**src/rtl/fetch_unit_if.sv**
```systemverilog
// Signal bundle between the instruction decoder/RAM side and the fetch unit.
// The fetch unit takes the slave modport; the decoder side takes the master modport.
interface fetch_unit_if #(
  parameter int WIDTH     = 16,
  parameter int CNT_WIDTH = 32
);
  logic                 cnt_en;
  logic                 pc_sload;
  logic [WIDTH-1:0]     new_pc;
  logic                 stall;
  logic [WIDTH-1:0]     instr_q1;
  logic [WIDTH-1:0]     instr_q2;
  logic [WIDTH-1:0]     pc;
  logic [WIDTH-1:0]     instr;
  logic [WIDTH-1:0]     N;
  logic                 valid;
  logic                 halted;
  logic [CNT_WIDTH-1:0] retired;

  modport master (
    output cnt_en, pc_sload, new_pc, stall, instr_q1, instr_q2,
    input  pc, instr, N, valid, halted, retired
  );

  modport slave (
    input  cnt_en, pc_sload, new_pc, stall, instr_q1, instr_q2,
    output pc, instr, N, valid, halted, retired
  );
endinterface

```
**src/rtl/fetch_unit.sv**
```systemverilog
// Fetch unit: owns the program counter, presents instruction/immediate words to the
// decoder, and handles boot, stall/replay, STP halt and a saturating retired counter.
module fetch_unit #(
  parameter int               WIDTH     = 16,
  parameter logic [WIDTH-1:0] RESET_PC  = {WIDTH{1'b0}},
  parameter int               CNT_WIDTH = 32
) (
  input  logic         clk,
  input  logic         reset,
  fetch_unit_if.slave  bus
);

  typedef enum logic [1:0] {
    BOOT = 2'd0,
    RUN  = 2'd1,
    HALT = 2'd2
  } state_e;

  localparam logic [WIDTH-1:0]     PC_ONE  = {{(WIDTH-1){1'b0}}, 1'b1};
  localparam logic [CNT_WIDTH-1:0] CNT_ONE = {{(CNT_WIDTH-1){1'b0}}, 1'b1};
  localparam logic [CNT_WIDTH-1:0] CNT_MAX = {CNT_WIDTH{1'b1}};

  state_e               state_q, state_d;
  logic [WIDTH-1:0]     pc_q, pc_d;
  logic [WIDTH-1:0]     hold_instr_q, hold_instr_d;
  logic [WIDTH-1:0]     hold_n_q, hold_n_d;
  logic [CNT_WIDTH-1:0] retired_q, retired_d;
  logic [WIDTH-1:0]     instr_s;
  logic [WIDTH-1:0]     n_s;

  // State register; reset wins over every other input.
  always_ff @(posedge clk) begin
    if (reset) begin
      state_q      <= BOOT;
      pc_q         <= RESET_PC;
      hold_instr_q <= {WIDTH{1'b0}};
      hold_n_q     <= {WIDTH{1'b0}};
      retired_q    <= {CNT_WIDTH{1'b0}};
    end else begin
      state_q      <= state_d;
      pc_q         <= pc_d;
      hold_instr_q <= hold_instr_d;
      hold_n_q     <= hold_n_d;
      retired_q    <= retired_d;
    end
  end

  // Next-state and word selection; stalled RUN and HALT replay the held words.
  always_comb begin
    state_d      = state_q;
    pc_d         = pc_q;
    hold_instr_d = hold_instr_q;
    hold_n_d     = hold_n_q;
    retired_d    = retired_q;
    instr_s      = {WIDTH{1'b0}};
    n_s          = {WIDTH{1'b0}};
    case (state_q)
      BOOT: begin
        if (!bus.stall) begin
          state_d = RUN;
        end else begin
          state_d = BOOT;
        end
      end
      RUN: begin
        if (bus.stall) begin
          instr_s = hold_instr_q;
          n_s     = hold_n_q;
        end else begin
          instr_s      = bus.instr_q1;
          n_s          = bus.instr_q2;
          hold_instr_d = bus.instr_q1;
          hold_n_d     = bus.instr_q2;
          if (bus.pc_sload) begin
            pc_d = bus.new_pc;
          end else if (bus.cnt_en) begin
            pc_d = pc_q + PC_ONE;
          end else begin
            pc_d = pc_q;
          end
          if (retired_q != CNT_MAX) begin
            retired_d = retired_q + CNT_ONE;
          end else begin
            retired_d = retired_q;
          end
          // STP opcode: top five bits all ones
          if (bus.instr_q1[WIDTH-1 -: 5] == 5'b11111) begin
            state_d = HALT;
          end else begin
            state_d = RUN;
          end
        end
      end
      HALT: begin
        instr_s = hold_instr_q;
        n_s     = hold_n_q;
      end
      default: begin
        state_d = BOOT;
      end
    endcase
  end

  assign bus.pc      = pc_q;
  assign bus.instr   = instr_s;
  assign bus.N       = n_s;
  assign bus.valid   = (state_q == RUN);
  assign bus.halted  = (state_q == HALT);
  assign bus.retired = retired_q;

endmodule

```
**src/flat_wrapper.sv**
```systemverilog
// flat-port wrapper written by rule: the top's interface ports become plain ports
module fetch_unit_flat 
#(
  parameter int               WIDTH     = 16,
  parameter logic [WIDTH-1:0] RESET_PC  = {WIDTH{1'b0}},
  parameter int               CNT_WIDTH = 32
)
  (clk, reset, bus_cnt_en, bus_pc_sload, bus_new_pc, bus_stall, bus_instr_q1, bus_instr_q2, bus_pc, bus_instr, bus_N, bus_valid, bus_halted, bus_retired);
  fetch_unit_if #(.WIDTH(WIDTH), .CNT_WIDTH(CNT_WIDTH)) bus_i ();
  input  logic clk;
  input  logic reset;
  input wire logic [$bits(bus_i.cnt_en)-1:0] bus_cnt_en;
  input wire logic [$bits(bus_i.pc_sload)-1:0] bus_pc_sload;
  input wire logic [$bits(bus_i.new_pc)-1:0] bus_new_pc;
  input wire logic [$bits(bus_i.stall)-1:0] bus_stall;
  input wire logic [$bits(bus_i.instr_q1)-1:0] bus_instr_q1;
  input wire logic [$bits(bus_i.instr_q2)-1:0] bus_instr_q2;
  output wire logic [$bits(bus_i.pc)-1:0] bus_pc;
  output wire logic [$bits(bus_i.instr)-1:0] bus_instr;
  output wire logic [$bits(bus_i.N)-1:0] bus_N;
  output wire logic [$bits(bus_i.valid)-1:0] bus_valid;
  output wire logic [$bits(bus_i.halted)-1:0] bus_halted;
  output wire logic [$bits(bus_i.retired)-1:0] bus_retired;
  assign bus_i.cnt_en = bus_cnt_en;
  assign bus_i.pc_sload = bus_pc_sload;
  assign bus_i.new_pc = bus_new_pc;
  assign bus_i.stall = bus_stall;
  assign bus_i.instr_q1 = bus_instr_q1;
  assign bus_i.instr_q2 = bus_instr_q2;
  assign bus_pc = bus_i.pc;
  assign bus_instr = bus_i.instr;
  assign bus_N = bus_i.N;
  assign bus_valid = bus_i.valid;
  assign bus_halted = bus_i.halted;
  assign bus_retired = bus_i.retired;
  fetch_unit #(.WIDTH(WIDTH), .RESET_PC(RESET_PC), .CNT_WIDTH(CNT_WIDTH)) u_core (.clk(clk), .reset(reset), .bus(bus_i));
endmodule
```
**config.mk**
```make
export PLATFORM = asap7
export DESIGN_NAME = fetch_unit_flat
export DESIGN_NICKNAME = d
export VERILOG_FILES = /design/src/rtl/fetch_unit_if.sv /design/src/rtl/fetch_unit.sv /design/src/flat_wrapper.sv
export SDC_FILE = /design/constraint.sdc
export NUM_CORES = 1
export LEC_CHECK = 0
export BUFFER_PORTS_ARGS = -buffer_cell BUFx2_ASAP7_75t_R
export CAP_MARGIN = 25
export CORE_MARGIN = 2
export CORE_UTILIZATION = 54
export CORNER = TC
export CTS_CLUSTER_SIZE = 28
export DETAILED_ROUTE_END_ITERATION = 8
export PLACE_DENSITY = 0.78
export SETUP_SLACK_MARGIN = 2.0
export SKIP_LAST_GASP = 1
export SLEW_MARGIN = 30
export SYNTH_ARGS = -nofsm -noshare
export SYNTH_HDL_FRONTEND = slang
export SYNTH_SLANG_ARGS = --single-unit
```
**constraint.sdc**
```tcl
# times in ps, capacitances in fF
create_clock -name clk -period 360 [get_ports clk]
set_clock_uncertainty 5 [all_clocks]
set_input_delay 72 -clock clk [delete_from_list [all_inputs] [get_ports clk]]
set_output_delay 72 -clock clk [all_outputs]
set_load 1 [all_outputs]
```
* Yosys cells after proc, flatten, opt, wreduce, memory -nomap -nowiden
Index checks and enable logic that the tools add are counted.
** Word-level totals
- Register bits after elaboration :: 82
- Input bits :: 53
- Output and inout bits :: 82
- Word-level logic and storage cells :: 29
** Cells by class
- $add $sub $neg :: 2
- Equal/unequal tests :: 5
- Mux-type cells :: 10
- Bitwise logic cells :: 2
- Reduce and logical (&&, ||, !) cells :: 5
** Operators by type and width (count)
- $mux W16 :: 4
- $pmux W16 S2 :: 2
- $add A32 B1 Y32 const B :: 1
- $ne A32 B32 Y1 const B :: 1
- $add A16 B1 Y16 const B :: 1
- $pmux W2 S3 :: 1
- $reduce_and A3 Y1 :: 2
- $eq A5 B5 Y1 const B :: 1
- $mux W2 :: 2
- $eq A2 B1 Y1 const B :: 1
- $eq A2 B2 Y1 const B :: 1
- $logic_not A2 Y1 :: 1
- $ne A2 B2 Y1 const B :: 1
- $not A1 Y1 :: 2
- $reduce_and A2 Y1 :: 1
- $reduce_bool A2 Y1 :: 1
- $mux W1 :: 1

* Longest topological paths before layout
Gate-level depths: netlist of the first run.
- Depth after elaboration :: 4
- Depth in mapped cells :: 7
- Depth with buffers taken out :: 6

* Least setup slack after synthesis of the first run
OpenSTA, ideal clock, no wires.
- Path kind :: register to register
- Start :: reg u_core.retired_q[9], in the netlist u_core.bus.retired[9]
- End :: reg u_core.retired_q[19], in the netlist u_core.bus.retired[19]
- Setup time :: 20.1 ps
- Data arrival time :: 311.2 ps
- Data required time :: 334.9 ps
- Setup slack :: 23.7 ps
- Cell stages (with the launch flop) :: 8
- Buffers on the path :: 1
- Clock period less this slack :: 336.3 ps
- Path through :: DFFHQNx1 -> OR4x1 -> OR4x1 -> OR5x1 -> BUFx6f -> NAND2x2 -> OR3x1 -> OA211x2
** On the way
- Cells in the longest elaborated chain, start to end :: 2
- Elaborated cells on any way between the ends :: 3
- Classes of those cells :: add/sub (1); eq/ne (1); reduce/logical (1)
** Ends and longest elaborated chain
- start, declared :: RTL line fetch_unit.sv:27 : logic [CNT_WIDTH-1:0] retired_q, retired_d;
- start signal, assigned :: RTL line fetch_unit.sv:38 : retired_q <= {CNT_WIDTH{1'b0}};
- start signal, assigned :: RTL line fetch_unit.sv:44 : retired_q <= retired_d;
- branches (longest 2 deep; another with $add A32 B1 Y32)
Several ways; the timed one is not identified.
A chain may end at the register's enable or synchronous reset.

* Worst setup path in the final report of the first run
- Start :: reg u_core.state_q[0]
- End :: out bus_N[7]
** On the way
- Cells in the longest elaborated chain, start to end :: 2
- Elaborated cells on any way between the ends :: 3
- Classes of those cells :: eq/ne (2); mux (1)
** Ends and longest elaborated chain
- start, declared :: RTL line fetch_unit.sv:23 : state_e state_q, state_d;
- start signal, assigned :: RTL line fetch_unit.sv:40 : state_q <= state_d;
- $eq A2 B2 Y1 or $eq A2 B1 Y1 (tied branches) :: RTL line fetch_unit.sv:57 : case (state_q)
- $pmux W16 S2 (*) :: RTL line fetch_unit.sv:57
- end, declared :: RTL line flat_wrapper.sv:20 : output wire logic [$bits(bus_i.N)-1:0] bus_N;
Mark *: on every way between the ends. The rest lies on a longest branch, timed or not.

==> key figures, run 1 <==
Min path
  – HP Class: in2reg
  – Hold depth: 3
  – Min-delay src: bus_stall

Clocking
  – H-Tree Level Count: 3
  – Clock Latency Late Sink: between 60 and 70 ps
  – Clock slew seen by the registers of the worst setup and hold paths: around 25 ps
  – CTS Buf Count: 9
  – Hold Buf Count CTS: 0
  – Clock Tree Buf Depth: 2
  – CTS root buffer: BUFx4
  – CTS sink count: 82
  – CTS tree: built

Floorplanning
  – Die area: between 200 and 250 sq um
  – Total core area: roughly 110 sq um
  – Die X: roughly 15 um
  – Row count: 39
  – Initial Util: 0.564
  – Die height: roughly 15 um
  – Io pins: 135

Finish
  – Area added between synthesis and finish: 22.5%
  – Post-Layout Cell Count: around 770
  – Final Cell Area: roughly 80 sq um
  – Antenna cells: 0
  – Net count, final: 737
  – Post-layout util: 0.692
  – Share of cells above drive strength 1: 0.367

STA
  – Final setup vio count: 0
  – Final hold vios: 0
  – Unrepaired setup endpoints after global routing: true
  – Worst Tran Pin Value: around 130 ps
  – Worst rel slew slack: 0.589
  – Max frequency: approximately 2800 MHz
  – Hold WS: 29.6 ps
  – Final setup margin: a little under 8 ps
  – Final-report max-slew violation count: 0
  – Final min period: about 350 ps
  – Sum Neg Setup Slack: 0 ps
  – Final period util: 0.979

Logic synthesis
  – Top cell type's share of synthesized area: 0.371
  – Synth top cells by count: INVx1, DFFHQNx1, AO21x1
  – Yosys warns: 1
  – Syn Nets: around 600
  – Synth Instances: 550
  – Mapped Area: 64.5 sq um
  – Top cells by area, synth: DFFHQNx1, AO21x1, INVx1
  – Post-synth cell types: 30
  – Flops & latches, synth: between 80 and 90
  – Seq/Total Area, Yosys: 0.371
  – Yosys top cell by area: DFFHQNx1
  – Most common cell in the netlist: INVx1
  – Synth Flop Type: DFFHQNx1
  – Async set-reset flop share out of synthesis: 0
  – Syn avg cell area: around 0.12 sq um

Placed design
  – Post-DP HPWL: about 1100 um
  – Placed instance count: between 700 and 800
  – Cell Area, Placed: 76.0 sq um
  – Gpl congestion: 0.550
  – Worst slack, placed: between 15 and 20 ps
  – I/O Buffers: 134

Setup path
  – Nature of the critical path endpoint: output pin
  – Crit path cell chain: INVx2, AND2x2, BUFx3, AO32x1, BUFx2
  – Reg2reg start: u_core.bus.retired[2]
  – Slowest-stage cell, CP: DFFHQNx1
  – Setup crit start: u_core.state_q[0]
  – Worst endpoint data arrival time: around 280 ps
  – WP data required: around 280 ps
  – Critical path peak fanout: 33
  – Max stage delay on crit path: 62 ps
  – Worst path depth: 5
  – CP delay by family, top: buffers and inverters
  – WS Path Type: reg2out
  – Critical path startpoint category: register
  – R2R depth: 6
  – Number of buffers and inverters on the critical path: 3

Route
  – Via-to-Cell Ratio: between 7 and 8
  – DR iter-0 viols: 197
  – Via count: around 5400
  – Antenna Violating Nets Remaining: 0
  – Routed wire per std cell: 2.01 um
  – DRT Wirelength: approximately 1500 um
  – M4 WL: around 180 um
  – WL M3: 680 um
  – Pre-antenna DRT Iters: 4
  – WL M2: ~610 um
  – Residual DRC: 0

GRT
  – Vias in the first global route: around 5000
  – Largest net degree at the start of global routing: 66
  – Global-route wire length before repair: 2440 um
  – Gr usage total: 0.0810
  – Congestion Overflow GR: 0

Pwr
  – Pwr dens: between 7000 and 8000 nW/um^2
  – Static Leak: 77.0 nW
  – Overall Power: 0.604 mW
  – Max VDD drop: around 0.0042 V

Flow run
  – Max-cap violations: 0

Run status
  – Status: complete, no violations
per-layer routing:
layer,track usage,share of wire,vias up
M1,-,-,2135
M2,0.184,0.40,2805
M3,0.148,0.44,382
M4,0.0376,0.12,74
M5,0.0279,0.043,0
M6,0,0,0
M7,0,0,-
layout by cell type, fill, tap and decap left out:
master / count
BUFx2: 135
INVx1: 97
DFFHQNx1: 82
AO21x1: 65
AND2x2: 48
NOR2x1: 46
AO32x1: 37
BUFx3: 19
AND3x1: 18
OR4x1: 16
NAND2x1: 12
OR3x1: 11
OR2x2: 10
BUFx4: 9
OA21x2: 7
OAI21x1: 7
AO22x1: 7
AND4x1: 6
AO221x1: 6
OR5x1: 5
AOI211x1: 5
XNOR2x2: 5
BUFx6f: 5
OA211x2: 4
NOR3x1: 4
AOI21x1: 4
NAND3x1: 3
AND5x1: 3
BUFx24: 3
INVx2: 2
XNOR2x1: 2
AO21x2: 1
NAND2x2: 1
AND4x2: 1
INVx6: 1
INVx3: 1
BUFx10: 1
sequential cells by signal (all words and copies together), names as in the netlist:
| signal | cells |
|---|---|
| u_core.hold_instr_q | 16 |
| u_core.bus.pc | 16 |
| u_core.bus.retired | 32 |
| u_core.hold_n_q | 16 |
| u_core.state_q | 2 |
cells by family (layout without fill, tap and decap cells):
family / Yosys count / count (layout) / synth area share
buffers and inverters: 134 / 273 / 0.108
and+or+nand+nor: 184 / 184 / 0.267
xor gates and xnor gates: 7 / 7 / 0.0179
AOI/OAI and AO/OA: 143 / 143 / 0.236
DFF: 82 / 82 / 0.371
power by group:
part	internal (mW)	leakage, nW	switching [mW]
Clock	0.145	3.83	0.0982
Sequential	0.277	18.1	0.00548
Combinational	0.0382	55.1	0.0394
Total	0.461	77.0	0.143
path summary, 6_finish.rpt:
| check | slack [ps] | to |
|---|---|---|
| setup / recovery | 8 | bus_N[7] |
| hold / removal | 30 | u_core.state_q[0] |
| setup reg to reg | 16 | u_core.bus.retired[17] |
| hold reg to reg | 55 | u_core.bus.retired[31] |
repair_timing:
action                                  CTS  global route
cloned                                    1             0
gates resized for setup                   8             0
endpoints found under the setup margin   32            32
pin swaps                                 0             0
setup buffers                             0             1
hold endpoints to repair                  0             0
worst reg2reg max path, stage by stage (launching register included):
cell	delay (ps)
DFFHQNx1	63
OR4x1	51
OR4x1	41
OR5x1	76
NAND2x2	40
OR4x1	31
AND3x1	26
area by class of cell:
class / instances / area [sq um]
Clock inverter: 2 / 0.190
Tap cell: 78 / 2.27
Clock buffer: 14 / 2.51
Inverter: 99 / 4.36
Fill cell: 624 / 35.3
Multi-Input combinational cell: 334 / 33.6
Timing Repair Buffer: 158 / 12.2
Sequential cell: 82 / 23.9
No activity file was read; power rests on OpenSTA's default activity.
==> run 2, diff against run 1 <==
--- a/config.mk
+++ b/config.mk
@@ -13,5 +13,5 @@
 export CTS_CLUSTER_SIZE = 28
 export DETAILED_ROUTE_END_ITERATION = 8
-export PLACE_DENSITY = 0.78
+export PLACE_DENSITY = 0.87
 export SETUP_SLACK_MARGIN = 2.0
 export SKIP_LAST_GASP = 1
==> constraint.sdc (replaced) <==
# times in ps, capacitances in fF
create_clock -name clk -period 360 [get_ports clk]
set_clock_uncertainty 5 [all_clocks]
set_input_delay 0 -clock clk [delete_from_list [all_inputs] [get_ports clk]]
set_output_delay 0 -clock clk [all_outputs]
set_load 1 [all_outputs]
==> key figures, run 2 (synthesis gave the netlist of run 1 again) <==
Run status
  – Status: complete, no violations (unchanged)

Clocking
  – CTS Buf Count: 9 (unchanged)
  – Setup bufs post-CTS: 0 (unchanged)
  – CTS root buffer: BUFx4 (unchanged)
  – Clock Tree Buf Depth: 2 (unchanged)
  – CTS sink count: 82 (unchanged)
  – Clock Latency Late Sink: 65 ps (was 64 ps)
  – Clock slew seen by the registers of the worst setup and hold paths: 26 ps (was 25 ps)
  – H-Tree Level Count: 3 (unchanged)
  – CTS tree: built (unchanged)

Finish
  – Share of cells above drive strength 1: 0.462 (was 0.367)
  – Commonest non-fill, non-tap cells in the layout: BUFx2, INVx1, DFFHQNx1 (unchanged)
  – Net count, final: 861 (was 737)
  – Max reg flops: 32 (unchanged)
  – Area of the multi-input gates: 33.6 sq um (unchanged)
  – Post-layout util: 0.766 (was 0.692)
  – Area added between synthesis and finish: 35.7% (was 22.5%)
  – Antenna cells: 0 (unchanged)
  – Filler Cell Count: 487 (was 624)
  – Seq. cell area: 23.9 sq um (unchanged)
  – Commonest non-fill, non-tap cell in the layout: BUFx2 (unchanged)

Pwr
  – Switch share: 0.243 (was 0.237)
  – Int Power: 0.454 mW (was 0.461 mW)
  – Seq pwr share: 0.472 (was 0.469)
  – Logic pwr share: 0.167 (was 0.129)
  – Max VDD drop: 0.00430 V (was 0.00417 V)
  – Static Leak: 85.5 nW (was 77.0 nW)
  – Pwr dens: 6860 nW/um^2 (was 7640 nW/um^2)
  – Clk pwr share: 0.361 (was 0.403)
  – Sw power: 0.146 mW (was 0.143 mW)

Setup path
  – WP data required: 409 ps (was 283 ps)
  – Worst endpoint data arrival time: 396 ps (was 275 ps)
  – Max stage delay on crit path: 67 ps (was 62 ps)
  – Critical path startpoint category: register (unchanged)
  – Reg2reg setup slack: 12 ps (was 16 ps)
  – R2R depth: 7 (was 6)
  – Number of buffers and inverters on the critical path: 1 (was 3)
  – Nature of the critical path endpoint: register (was output pin)
  – CP delay by family, top: simple AND/OR/NAND/NOR gates (was buffers and inverters)
  – Most used cell, CP: OR4x1
  – Critical path peak fanout: 6 (was 33)
  – WS Path Type: reg2reg (was reg2out)
  – Slowest-stage cell, CP: DFFHQNx1 (unchanged)
  – Reg2reg start: u_core.bus.pc[1] (was u_core.bus.retired[2])
  – RR Endpoint: u_core.bus.pc[14] (was u_core.bus.retired[17])
  – Crit path cell chain: OR4x1, OR4x1, OR5x1, OR2x2, AO21x1, AOI21x1, BUFx2 (was INVx2, AND2x2, BUFx3, AO32x1, BUFx2)

STA
  – Sum Neg Setup Slack: 0 ps (unchanged)
  – Unrepaired setup endpoints after global routing: false (was true)
  – Final min period: 348 ps (was 352 ps)
  – Final setup vio count: 0 (unchanged)
  – Worst rel slew slack: 0.597 (was 0.589)
  – Final hold vios: 0 (unchanged)
  – Final period util: 0.966 (was 0.979)
  – Worst Tran Pin Value: 129 ps (was 132 ps)
  – Max frequency: 2880 MHz (was 2840 MHz)
  – Final-report max-slew violation count: 0 (unchanged)

GRT
  – Vias in the first global route: 5665 (was 4982)
  – Global-route wire length before repair: 2810 um (was 2440 um)
  – Largest net degree at the start of global routing: 66 (unchanged)
  – Gr usage total: 0.0927 (was 0.0810)
  – Congestion Overflow GR: 0 (unchanged)

Route
  – Via-to-Cell Ratio: 6.92 (was 7.04)
  – Pre-antenna DRT Iters: 4 (unchanged)
  – DR iter-0 viols: 187 (was 197)
  – Routed wire per std cell: 1.98 um (was 2.01 um)
  – Residual DRC: 0 (unchanged)
  – DRT Wirelength: 1770 um (was 1540 um)
  – Via count: 6169 (was 5396)
  – Antenna Violating Nets Remaining: 0 (unchanged)

Min path
  – Hold endpoint: u_core.hold_n_q[15] (was u_core.state_q[0])
  – Hold depth: 5 (was 3)
  – Min-delay src: bus_instr_q2[15] (was bus_stall)
  – HP Class: in2reg (unchanged)

Floorplanning
  – Initial Util: 0.564 (unchanged)
  – Die area: 223 sq um (unchanged)
  – Die X: 14.9 um (unchanged)
  – Total core area: 114 sq um (unchanged)
  – Row count: 39 (unchanged)
  – Die height: 14.9 um (unchanged)
  – Io pins: 135 (unchanged)

Placed design
  – I/O Buffers: 134 (unchanged)
  – Gpl congestion: 0.544 (was 0.550)
  – Post-DP HPWL: 1150 um (was 1130 um)

Flow run
  – Max-cap violations: 0 (unchanged)
run 2: cell types whose count changed in the layout (fill, tap and decap cells not counted):
| cell | delta |
|---|---|
| BUFx10 | +3 |
| BUFx2 | +123 |
| BUFx24 | -2 |
| BUFx3 | +4 |
| BUFx6f | -3 |
| INVx1 | +1 |
| INVx2 | -1 |
| INVx6 | -1 |
run 2: worst min-delay path: cells and delay by family:
family / cells / cell delay, ps
AND/OR/NAND/NOR: 1 / 18
buffers and inverters: 3 / 50
AO/OA/AOI/OAI: 1 / 19
run 2: repair_timing:
item / in CTS / in global routing
gates resized for setup: 0 / 1
hold buffers: 117 / 6
hold endpoints to repair: 59 / 6
setup endpoints to repair: 0 / 32
run 2: area by class of cell:
cell class / count / area share
repair buffers: 282 / 0.240
multi-input cells: 334 / 0.384
flip-flops and latches: 82 / 0.273
well taps: 78 / 0.0260
inverters: 99 / 0.0496
clock buffers: 15 / 0.0257
clock inverters: 1 / 0.000833
run 2: how the worst max path moves through the flow:
stage                              to                  start  slack (ps)  cells after the start
4_1_cts                      bus_N[7]      u_core.state_q[0]           8                      5
2_1_floorplan  u_core.bus.retired[19]  u_core.bus.retired[9]          24                      7
3_5_place_dp   u_core.bus.retired[19]  u_core.bus.retired[2]          12                      6
3_3_place_gp   u_core.bus.retired[17]  u_core.bus.retired[2]          20                      6
5_1_grt        u_core.bus.retired[19]  u_core.bus.retired[2]           3                      6
6_report            u_core.bus.pc[14]       u_core.bus.pc[1]          12                      7
run 2: per-layer routing:
| layer | global-route usage | share of wire | vias up | routed length (um) |
|---|---|---|---|---|
| M7 | 0 | 0 | - | 0 |
| M1 | - | - | 2383 | - |
| M6 | 0 | 0 | 0 | 0 |
| M3 | 0.185 | 0.48 | 492 | 847 |
| M5 | 0.0286 | 0.033 | 0 | 59 |
| M4 | 0.0353 | 0.13 | 64 | 227 |
| M2 | 0.202 | 0.36 | 3230 | 632 |
run 2: through the flow:
stage	area [sq um]	hold WS [ps]	worst slack (ps)	power (mW)	instances
floorplan	64.5	6.63	23.7	0.346	550
global placement	76.2	26.4	20.1	0.369	752
detailed placement	76.2	28.6	11.8	0.370	752
CTS	87.1	0.278	8.12	0.598	885
global route	87.5	0.312	2.77	0.614	891
finish	87.5	2.64	12.3	0.600	891
run 2: power by group through the flow:
stage	Combinational, mW	Sequential, mW	Clock [mW]
2_1_floorplan	0.0519	0.294	0
3_5_place_dp	0.0752	0.295	0
6_report	0.100	0.283	0.217
5_1_grt	0.105	0.283	0.226
3_3_place_gp	0.0745	0.294	0
4_1_cts	0.0973	0.283	0.218
==> run 3, diff against run 2 <==
CELL_PAD_IN_SITES_DETAIL_PLACEMENT = 0   (was default)
CELL_PAD_IN_SITES_GLOBAL_PLACEMENT = 1   (was default)
CORE_UTILIZATION = 41   (was 54)
==> key figures, run 3 (synthesis gave the netlist of run 1 again) <==
Route
  – WL M3: 804 um (was 847 um)
  – DR iter-0 viols: 179 (was 187)
  – Routed wire per std cell: 1.93 um (was 1.98 um)
  – Via count: 6121 (was 6169)
  – Via-to-Cell Ratio: 6.72 (was 6.92)
  – Residual DRC: 0 (unchanged)
  – Pre-antenna DRT Iters: 4 (unchanged)
  – WL M2: 676 um (was 632 um)
  – M4 WL: 223 um (was 227 um)
  – Antenna Violating Nets Remaining: 0 (unchanged)
  – DRT Wirelength: 1760 um (was 1770 um)

Floorplanning
  – Total core area: 152 sq um (was 114 sq um)
  – Initial Util: 0.426 (was 0.564)
  – Die height: 16.5 um (was 14.9 um)
  – Row count: 45 (was 39)
  – Io pins: 135 (unchanged)
  – Die area: 274 sq um (was 223 sq um)
  – Die X: 16.5 um (was 14.9 um)

Finish
  – Commonest non-fill, non-tap cells in the layout: BUFx2, INVx1, DFFHQNx1 (unchanged)
  – Net count, final: 869 (was 861)
  – Commonest non-fill, non-tap cell in the layout: BUFx2 (unchanged)
  – Post-layout util: 0.581 (was 0.766)
  – Filler Cell Count: 793 (was 487)
  – Final Cell Area: 88.1 sq um (was 87.5 sq um)
  – Max reg flops: 32 (unchanged)
  – Antenna cells: 0 (unchanged)
  – Area added between synthesis and finish: 36.6% (was 35.7%)
  – Share of cells above drive strength 1: 0.470 (was 0.462)

GRT
  – Largest net degree at the start of global routing: 65 (was 66)
  – Global-route wire length before repair: 2790 um (was 2810 um)
  – Congestion Overflow GR: 0 (unchanged)
  – Vias in the first global route: 5618 (was 5665)
  – Gr usage total: 0.0755 (was 0.0927)

Pwr
  – Overall Power: 0.577 mW (was 0.600 mW)
  – Static Leak: 85.2 nW (was 85.5 nW)
  – Max VDD drop: 0.00298 V (was 0.00430 V)
  – Pwr dens: 6550 nW/um^2 (was 6860 nW/um^2)

Placed design
  – I/O Buffers: 134 (unchanged)
  – Gpl congestion: 0.565 (was 0.544)
  – Cell Area, Placed: 76.2 sq um (about the same)
  – Post-DP HPWL: 1180 um (was 1150 um)

Clocking
  – CTS Buf Count: 9 (unchanged)
  – CTS tree: built (unchanged)
  – Clock Latency Late Sink: 64 ps (was 65 ps)
  – Clock slew seen by the registers of the worst setup and hold paths: 25 ps (was 26 ps)
  – Clock Tree Buf Depth: 2 (unchanged)
  – CTS sink count: 82 (unchanged)
  – CTS root buffer: BUFx4 (unchanged)
  – H-Tree Level Count: 3 (unchanged)

Setup path
  – Critical path peak fanout: 8 (was 6)
  – Reg2reg start: u_core.bus.retired[8] (was u_core.bus.pc[1])
  – WS Path Type: reg2reg (unchanged)
  – Nature of the critical path endpoint: register (unchanged)
  – WP data required: 414 ps (was 409 ps)
  – Setup crit start: u_core.bus.retired[8] (was u_core.bus.pc[1])
  – Worst endpoint data arrival time: 406 ps (was 396 ps)
  – Critical path startpoint category: register (unchanged)

STA
  – Max frequency: 2850 MHz (was 2880 MHz)
  – Final hold vios: 0 (unchanged)
  – Worst Tran Pin Value: 131 ps (was 129 ps)
  – Unrepaired setup endpoints after global routing: true (was false)
  – Final setup vio count: 0 (unchanged)
  – Sum Neg Setup Slack: 0 ps (unchanged)
  – Final min period: 351 ps (was 348 ps)
  – Final period util: 0.975 (was 0.966)
  – Hold WS: 3.22 ps (was 2.64 ps)
  – Worst rel slew slack: 0.590 (was 0.597)
  – Final-report max-slew violation count: 0 (unchanged)

Run status
  – Status: complete, no violations (unchanged)

Min path
  – HP Class: in2reg (unchanged)
  – Min-delay src: bus_instr_q1[2] (was bus_instr_q2[15])

Flow run
  – Max-cap violations: 0 (unchanged)
[run 3: cell count changes in the layout (fill, tap and decap cells not counted), sizes merged]
| cell | before | now |
|---|---|---|
| BUF | 297 | 306 |
| INV | 100 | 99 |
[run 3: path summary, 6_finish.rpt]
| kind | to | slack, ps | cells after the start |
|---|---|---|---|
| worst max-delay path | u_core.bus.retired[1] | 9 | 7 |
| worst min-delay path | u_core.hold_instr_q[2] | 3 | 5 |
| worst max register to register | u_core.bus.retired[1] | 9 | 7 |
| worst min register to register | u_core.bus.retired[31] | 57 | 1 |
[run 3: layout make-up]
type	count	area [sq um]	share of cell area
Tap cell	90	2.62	0.0298
Sequential cell	82	23.9	0.271
Clock buffer	16	1.97	0.0223
Inverter	99	4.34	0.0493
Multi-Input combinational cell	334	33.7	0.382
Timing Repair Buffer	290	21.6	0.245
[run 3: worst max-delay path, cell delays in order, from the launching register on]
cell and delay (ps):
DFFHQNx1 64, OR4x1 44, OR4x1 54, OR5x2 80, NAND2x2 31, BUFx6f 24
OAI21x1 8, OA211x2 35
[run 3: timing repair]
action,4_1_cts,5_1_grt
hold buffers,123,11
resized for setup,1,2
pin swaps,0,3
setup buffers,0,1
hold endpoints to repair,59,11
endpoints found under the setup margin,2,35
[run 3: report_power, final]
group	internal, mW	leakage (nW)	switching (mW)	total (mW)
logic	0.0559	64.6	0.0469	0.103
registers	0.278	18.1	0.00542	0.283
clock network	0.100	2.51	0.0910	0.191
total	0.433	85.2	0.143	0.577
[run 3: metrics by stage]
stage / instances / worst slack (ps)
6_report: 911 / 8.82
5_1_grt: 911 / 0.758
4_1_cts: 899 / 4.04
3_5_place_dp: 760 / 0.586
3_3_place_gp: 760 / 6.63
2_1_floorplan: 550 / 23.7
[run 3: layer usage]
layer | share of wire | GRT usage
M2 | 0.38 | 0.172
M3 | 0.46 | 0.142
M4 | 0.13 | 0.0313
M5 | 0.033 | 0.0227
M6 | 0 | 0
M7 | 0 | 0
